<file path="src/rtl/hpu_part_stage_sched.sv">
// Stage scheduler for the 3-part partitioned GF64 NTT datapath.
// Optional perf counters: define HPU_PART_SCHED_PERF_EN.
module hpu_part_stage_sched #(
  parameter int S          = 8,
  parameter int DELTA      = 3,
  parameter int BEAT_NB    = 4,
  parameter int BATCH_ID_W = 4,
  parameter int STG_W      = $clog2(2*S)
) (
  input  logic                  clk,
  input  logic                  s_rst,
  input  logic                  batch_vld,
  output logic                  batch_rdy,
  input  logic [BATCH_ID_W-1:0] batch_id,
  output logic                  cmd_vld,
  input  logic                  cmd_rdy,
  output logic [1:0]            cmd_seg,
  output logic [STG_W-1:0]      cmd_stage,
  output logic                  cmd_pp,
  output logic [BATCH_ID_W-1:0] cmd_bid,
  output logic                  cmd_first,
  output logic                  cmd_last,
  input  logic [1:0]            pp_release,
  output logic                  done_vld,
  output logic [BATCH_ID_W-1:0] done_bid,
  output logic                  busy
`ifdef HPU_PART_SCHED_PERF_EN
  ,
  output logic [31:0]           perf_stall_cnt,
  output logic [31:0]           perf_pp_wait_cnt
`endif
);

  localparam int BW = (BEAT_NB > 1) ? $clog2(BEAT_NB) : 1;

  localparam logic [STG_W-1:0] G_LAST = STG_W'(2*S-1);
  localparam logic [STG_W-1:0] G_M1   = STG_W'(DELTA+1);
  localparam logic [STG_W-1:0] G_M2   = STG_W'(2*S-DELTA-1);
  localparam logic [STG_W-1:0] G_S    = STG_W'(S);
  localparam logic [STG_W-1:0] G_S1   = STG_W'(S-1);
  localparam logic [BW-1:0]    B_LAST = BW'(BEAT_NB-1);

  typedef enum logic [1:0] {
    IDLE,
    RUN,
    WAIT_PP,
    DONE
  } state_t;

  state_t                  state_q, state_d;
  logic [STG_W-1:0]        g_q, g_d;
  logic [BW-1:0]           beat_q, beat_d;
  logic [BATCH_ID_W-1:0]   bid_q, bid_d;
  logic                    bank_q, bank_d;
  logic [1:0]              ppb_q, ppb_d;

  logic                    fire;
  logic                    last_beat;
  logic                    last_all;
  logic [STG_W-1:0]        g_inc;
  logic [1:0]              pp_set;
  logic [1:0]              seg_w;
  logic [STG_W-1:0]        stage_w;

  assign fire      = (state_q == RUN) && cmd_rdy;
  assign last_beat = (beat_q == B_LAST);
  assign last_all  = last_beat && (g_q == G_LAST);
  assign g_inc     = g_q + 1'b1;

  always_comb begin
    state_d = state_q;
    g_d     = g_q;
    beat_d  = beat_q;
    bid_d   = bid_q;
    bank_d  = bank_q;
    unique case (state_q)
      IDLE: begin
        if (batch_vld) begin
          bid_d   = batch_id;
          g_d     = '0;
          beat_d  = '0;
          state_d = RUN;
        end
      end
      RUN: begin
        if (fire) begin
          if (last_all) begin
            state_d = DONE;
          end else if (!last_beat) begin
            beat_d = beat_q + 1'b1;
          end else begin
            beat_d = '0;
            g_d    = g_inc;
            if ((g_inc == G_M1) && ppb_q[bank_q])
              state_d = WAIT_PP;
          end
        end
      end
      WAIT_PP: begin
        if (!ppb_q[bank_q])
          state_d = RUN;
      end
      DONE: begin
        bank_d  = ~bank_q;
        g_d     = '0;
        beat_d  = '0;
        state_d = IDLE;
      end
      default: state_d = IDLE;
    endcase
  end

  // A set on the first MID1 fire overrides a same-cycle release.
  always_comb begin
    pp_set = 2'b00;
    if (fire && (g_q == G_M1) && (beat_q == '0))
      pp_set[bank_q] = 1'b1;
    ppb_d = (ppb_q & ~pp_release) | pp_set;
  end

  always_ff @(posedge clk) begin
    if (s_rst) begin
      state_q <= IDLE;
      g_q     <= '0;
      beat_q  <= '0;
      bid_q   <= '0;
      bank_q  <= 1'b0;
      ppb_q   <= 2'b00;
    end else begin
      state_q <= state_d;
      g_q     <= g_d;
      beat_q  <= beat_d;
      bid_q   <= bid_d;
      bank_q  <= bank_d;
      ppb_q   <= ppb_d;
    end
  end

  always_comb begin
    seg_w = 2'd2;
    if (g_q < G_M1)
      seg_w = 2'd0;
    else if (g_q < G_M2)
      seg_w = 2'd1;
    stage_w = (g_q < G_S) ? (G_S1 - g_q) : g_q;
  end

  // Command fields read zero whenever no beat is offered.
  always_comb begin
    cmd_vld   = (state_q == RUN);
    cmd_seg   = cmd_vld ? seg_w : 2'd0;
    cmd_stage = cmd_vld ? stage_w : '0;
    cmd_pp    = cmd_vld && (seg_w == 2'd1) && bank_q;
    cmd_bid   = cmd_vld ? bid_q : '0;
    cmd_first = cmd_vld && (g_q == '0) && (beat_q == '0);
    cmd_last  = cmd_vld && last_all;
    batch_rdy = (state_q == IDLE);
    done_vld  = (state_q == DONE);
    done_bid  = done_vld ? bid_q : '0;
    busy      = (state_q != IDLE);
  end

`ifdef HPU_PART_SCHED_PERF_EN
  logic [31:0] stall_q, stall_d;
  logic [31:0] wait_q, wait_d;

  always_comb begin
    stall_d = stall_q;
    wait_d  = wait_q;
    if (cmd_vld && !cmd_rdy && (stall_q != 32'hFFFF_FFFF))
      stall_d = stall_q + 32'd1;
    if ((state_q == WAIT_PP) && (wait_q != 32'hFFFF_FFFF))
      wait_d = wait_q + 32'd1;
  end

  always_ff @(posedge clk) begin
    if (s_rst) begin
      stall_q <= '0;
      wait_q  <= '0;
    end else begin
      stall_q <= stall_d;
      wait_q  <= wait_d;
    end
  end

  assign perf_stall_cnt   = stall_q;
  assign perf_pp_wait_cnt = wait_q;
`endif

endmodule

</file>
<file path="config.mk">
export PLATFORM = ihp-sg13g2
export DESIGN_NAME = hpu_part_stage_sched
export DESIGN_NICKNAME = d
export VERILOG_FILES = /design/src/rtl/hpu_part_stage_sched.sv
export SDC_FILE = /design/constraint.sdc
export NUM_CORES = 1
export LEC_CHECK = 0
export ABC_CLOCK_PERIOD_IN_PS = 1000
export BUFFER_PORTS_ARGS = -buffer_cell sg13g2_buf_2
export CELL_PAD_IN_SITES_DETAIL_PLACEMENT = 0
export CELL_PAD_IN_SITES_GLOBAL_PLACEMENT = 2
export CORE_MARGIN = 18
export CORE_UTILIZATION = 33
export CTS_BUF_LIST = sg13g2_buf_8
export CTS_CLUSTER_SIZE = 6
export DETAILED_ROUTE_END_ITERATION = 8
export PLACE_DENSITY = 0.81
export SLEW_MARGIN = 25
export SYNTH_ARGS = -nofsm -noshare
export SYNTH_HDL_FRONTEND = slang
export SYNTH_SLANG_ARGS = --single-unit
</file>
<file path="constraint.sdc">
create_clock -name clk -period 1 [get_ports clk]
set_input_delay 0.05 -clock clk [delete_from_list [all_inputs] [get_ports clk]]
set_output_delay 0.05 -clock clk [all_outputs]
set_load 0.005 [all_outputs]
</file>
======== After elaboration in Yosys (flattened, before gate mapping) ========
Cells that the tools add are included.
word-level totals
  output and inout port bits .............. 21
  register bits ........................... 15
  logic and storage cells ................. 82
operators by class
  bitwise logic cells ..................... 4
  $lt $le $gt $ge ......................... 5
  eq/ne operators ......................... 15
  add/subtract/negate cells ............... 3
  reduce and logical (&&, ||, !) cells .... 20
  muxes and demuxes ....................... 29
operator list
  cell                                                                   count
  4-bit 2-to-1 mux                                                       8
  2-bit 2-to-1 mux                                                       14
  4-bit case mux with 3 select lines                                     1
  1-bit logical AND                                                      11
  5-bit AND reduction                                                    2
  4-bit by 3-bit == test with 1-bit output (second input constant)       2
  4-bit < comparator (second input constant)                             2
  2-bit case mux with 4 select lines                                     1
  2-bit == test (second input constant)                                  3
  2-bit != test (second input constant)                                  3
  3-bit by 1-bit != test with 1-bit output (second input constant)       2
  2-bit case mux with 3 select lines                                     1
  4-bit by 1-bit adder with 4-bit output (second input constant)         1
  2-bit by 1-bit == test with 1-bit output (second input constant)       2
  4-bit == test (second input constant)                                  1
  2-bit zero test                                                        2
  4-bit zero test                                                        1
  4-bit by 3-bit < comparator with 1-bit output (second input constant)  1
  2-bit by 1-bit != test with 1-bit output (second input constant)       2
  4-bit AND reduction                                                    1
  3-bit by 4-bit subtractor with 4-bit output (first input constant)     1
  1-bit 2-to-1 mux                                                       3
  3-bit nonzero test                                                     1
  2-bit by 1-bit adder with 2-bit output (second input constant)         1
  9 further kinds                                                        9

======== Longest topological paths before layout ========
  depth in word-level cells ............... 8
  depth in mapped cells ................... 6

======== Worst setup path after synthesis ========
OpenSTA, ideal clock, no wires.
  path kind ............................... register to register
  start ................................... register state_q[1]
  end ..................................... register g_q[0]
  required time ........................... 862 ps
  period minus slack after synthesis ...... 877 ps
  arrival time ............................ 740 ps
  path buffers ............................ 1
  library setup time ...................... 138 ps
  cell stages (with the launch flop) ...... 7
  slack ................................... 123 ps
  cells stage by stage .................... dfrbpq_1 nand2b_2 buf_8 inv_8 and2_2 nand3_1 a221oi_1
on the way
  cells in the longest elaborated chain, start to end .. 4
  elaborated cells between the ends (all ways) .. 11
  those cells by class .................... 6 x eq/ne; 1 x mux; 4 x reduce/logical
RTL lines
  what                                                       line    text
  from (decl)                                                50      state_t state_q, state_d;
  from (signal assigned)                                     130     state_q <= state_d;
  2-bit by 1-bit == test with 1-bit output                   65, 76
  1-bit logical AND                                          65      assign fire = (state_q == RUN) && cmd_rdy;
  2-bit by 1-bit != test with 1-bit output (no source line)  n/a
  5-bit AND reduction (no source line)                       n/a
  to (signal assigned)                                       131     g_q <= g_d;
  to (decl)                                                  51      logic [STG_W-1:0] g_q, g_d;
Several ways; a longest one is shown, not always the timed one.
A chain may end at the register's enable or synchronous reset.

======== Final worst setup path ========
  start ................................... register state_q[1]
  end ..................................... output port cmd_first
on the way
  cells in the longest elaborated chain, start to end .. 3
RTL lines
  what                                      line  text
  2-bit by 1-bit == test with 1-bit output  150   cmd_vld = (state_q == RUN);
  1-bit logical AND (2 in a row)            155   cmd_first = cmd_vld && (g_q == '0) && (beat_q == '0);
  to (decl)                                 21    output logic cmd_first,
No other way between the ends.

==> impl_metrics.toml <==
[synthesis]
yosysTopAreaCell = "dfrbpq_1"
synth_area_leaders = "dfrbpq_1 (42%), a21oi_1 (7.2%), and2_1 (6.7%)"
yosysTopAreaCellShare_pct = 41.80
synth-seq-cells = 15
synth.most_common_cell = "dfrbpq_1"
ys_seq_area_share_pct = 41.80
synth_warnings = 1
syn_inst = 119
ys.flop_type = "dfrbpq_1"
synth.distinct_cells = 29
avgSynthCellArea_um2 = 14.77
synth_commonest_cells = "dfrbpq_1 (15), a21oi_1 (14), and2_1 (13)"
synth_area_um2 = 1758

[sta]
rsz0062_at_grt = "false"
fin_ws_ns = 0.08673
finalHoldViolCount = 0
tightestPinTransition_ns = 0.1647
drv_slew = 0
finClkSkew_ns = 0.002274
post-route-period-util_pct = 91.33
drv_fanout = 0
fmax_mhz = 1095
setup_tns_ns = 0
period_minus_slack_ns = 0.9133
relSlewSlack_pct = 93.43
setup_viol = 0

[cells_and_area]
nFillCells = 330
diodes = 0
area_growth_syn_to_layout_pct = 33.54
register_area_um2 = 740.3
multiInputGateArea_um2 = 912.6
fin_nets = 192
stdcell_count = 181
layout-drive-gt1-share_pct = 28.73
finish.instance_area_um2 = 2348

[worst_setup_path]
critPathRequiredTime_ns = 0.95
critPathKind = "reg2out"
cp_max_fo = 6
start_kind = "flop"
crit_path_end_kind = "output pin"
crit_arrival_ns = 0.86

[place]
hpwl_mm = 3.049
place.port_buffers = 30
dp_slack_ns = 0.07460
gp_congestion = 0.5435
place_area_um2 = 2163
dp.cells = 173

[clock_network]
ctsHtreeMaxLevel = 2
clockBufferDepth = 2
cts_hold_buf = 0
numCtsBuffers = 5
clk_pin_slew_ns = 0.02
cts_tree = "built"
insertion_delay_ns = 0.14
cts_root_buffer = "buf_8"
cts_sinks = 15

[drt]
metal3_wirelength_mm = 1.715
top_layer_used = "Metal4"
first_pass_iters = 4
vias = 969
post_drt_wl_per_cell_um = 21.36
wl_metal4_um = 59
drt_iter0_markers = 115
drcViolationCount = 0
via_per_inst = 5.354
wl_metal2_mm = 2.092
ant_nets = 0
wl_mm = 3.867

[global_routing]
grt_remaining_overflow = 0
antenna_found_initial = 0
grt_start_max_net_pins = 9
grt_pass1_wl_mm = 6.379
grt_pass1_vias = 1021
gr-usage-all-layers_pct = 4.902

[pwr]
ir_worst_vdd_v = 0.007534
power.leakage_nw = 188.0
total_power_w = 0.001511
power.density_nw_per_um2 = 643.5

[run]
cap_violations = 0

[floorplanning]
core_area_um2 = 5206
initial_core_util_pct = 33.77
num_rows = 19
io_pins = 31
taps = 0
fp.dieH_um = 109.0
fp.dieW_um = 109.0
dieArea_um2 = 11880

[hold_path]
hp-class = "in2reg"

[status]
outcome = "completed"
==> worst paths after layout <==
kind              startpoint   endpoint  slack (ns)  cells after the start
hold reg to reg     ppb_q[1]   ppb_q[1]        0.31                      2
setup / recovery  state_q[1]  cmd_first        0.09                      6
hold / removal         s_rst   bid_q[0]        0.07                      2
setup reg to reg  state_q[1]     g_q[2]        0.09                      6
==> metal layers <==
layer | vias to the layer above | global-route usage [%]
Metal1 | 531 | -
Metal2 | 424 | 12.89
Metal3 | 14 | 7.398
Metal4 | 0 | 0.08084
Metal5 | - | 0
==> area by class of cell <==
class                      count  share of cell area [%]
tie                           15                   4.637
clock inverter                 1                  0.2318
clock buffer                   5                   5.023
timing repair buffer          47                   17.54
multi-input combinational     91                   38.87
sequential                    15                   31.53
inverter                       7                   2.164
==> state kept, by name, summed over array words and instances, names as in the netlist <==
register  cells
ppb_q         2
state_q       2
beat_q        2
bid_q         4
g_q           4
bank_q        1
==> repair_timing <==
| action | in CTS | in global routing |
|---|---|---|
| cloned | 0 | 0 |
| endpoints found under the setup margin | 2 | 13 |
| gates resized for setup | 1 | 8 |
| pin swaps | 0 | 2 |
| setup buffers | 2 | 0 |
==> cell families (layout without fill, tap and decap cells) <==
kind of cell | count (synthesis) | count (layout) | synth area share, %
and+or+nand+nor | 67 | 67 | 35.19
AOI/OAI and AO/OA | 19 | 19 | 10.53
DFF | 15 | 15 | 41.80
buffers and inverters | 12 | 60 | 7.740
xor gates and xnor gates | 4 | 4 | 3.302
other | 1 | 15 | 0.4128
muxes | 1 | 1 | 1.032
==> critical path, stage by stage (launching register included) <==
cell      delay, ns
dfrbpq_1       0.17
nand2b_2       0.11
buf_4          0.10
inv_8          0.03
buf_2          0.10
and3_1         0.14
buf_2          0.08
==> where the power goes <==
| group | switching (W) | internal (W) |
|---|---|---|
| Combinational | 0.0000705 | 0.0000579 |
| Sequential | 0.00000710 | 0.000831 |
| Clock | 0.000174 | 0.000370 |
==> cells in the final DEF, fill, tap and decap left out <==
cell type,instances
buf_2,31
tiehi,15
buf_1,14
a21oi_1,13
and2_1,12
dfrbpq_1,12
nor2_1,11
nand2_1,10
inv_1,7
nand3_1,6
nor3_1,5
nor4_1,5
buf_8,5
nand2b_1,4
nand4_1,3
dfrbpq_2,3
and2_2,2
xnor2_1,2
nor4_2,2
xor2_1,2
o21ai_1,2
a21o_1,2
buf_4,2
nand2b_2,1
inv_8,1
nor2_2,1
nor3_2,1
nor2b_2,1
and3_1,1
mux2_1,1
and4_2,1
or3_1,1
a21oi_2,1
a221oi_1,1
==> through the flow <==
step / utilization, % / hold WS [ns]
after floorplan: - / 0.1087
after global placement: 41.55 / 0.2218
after detailed placement: 41.55 / 0.2257
after CTS: 44.41 / 0.07303
after global routing: 45.10 / 0.07780
final: 45.10 / 0.07375
(Power assumes the default switching activity.)
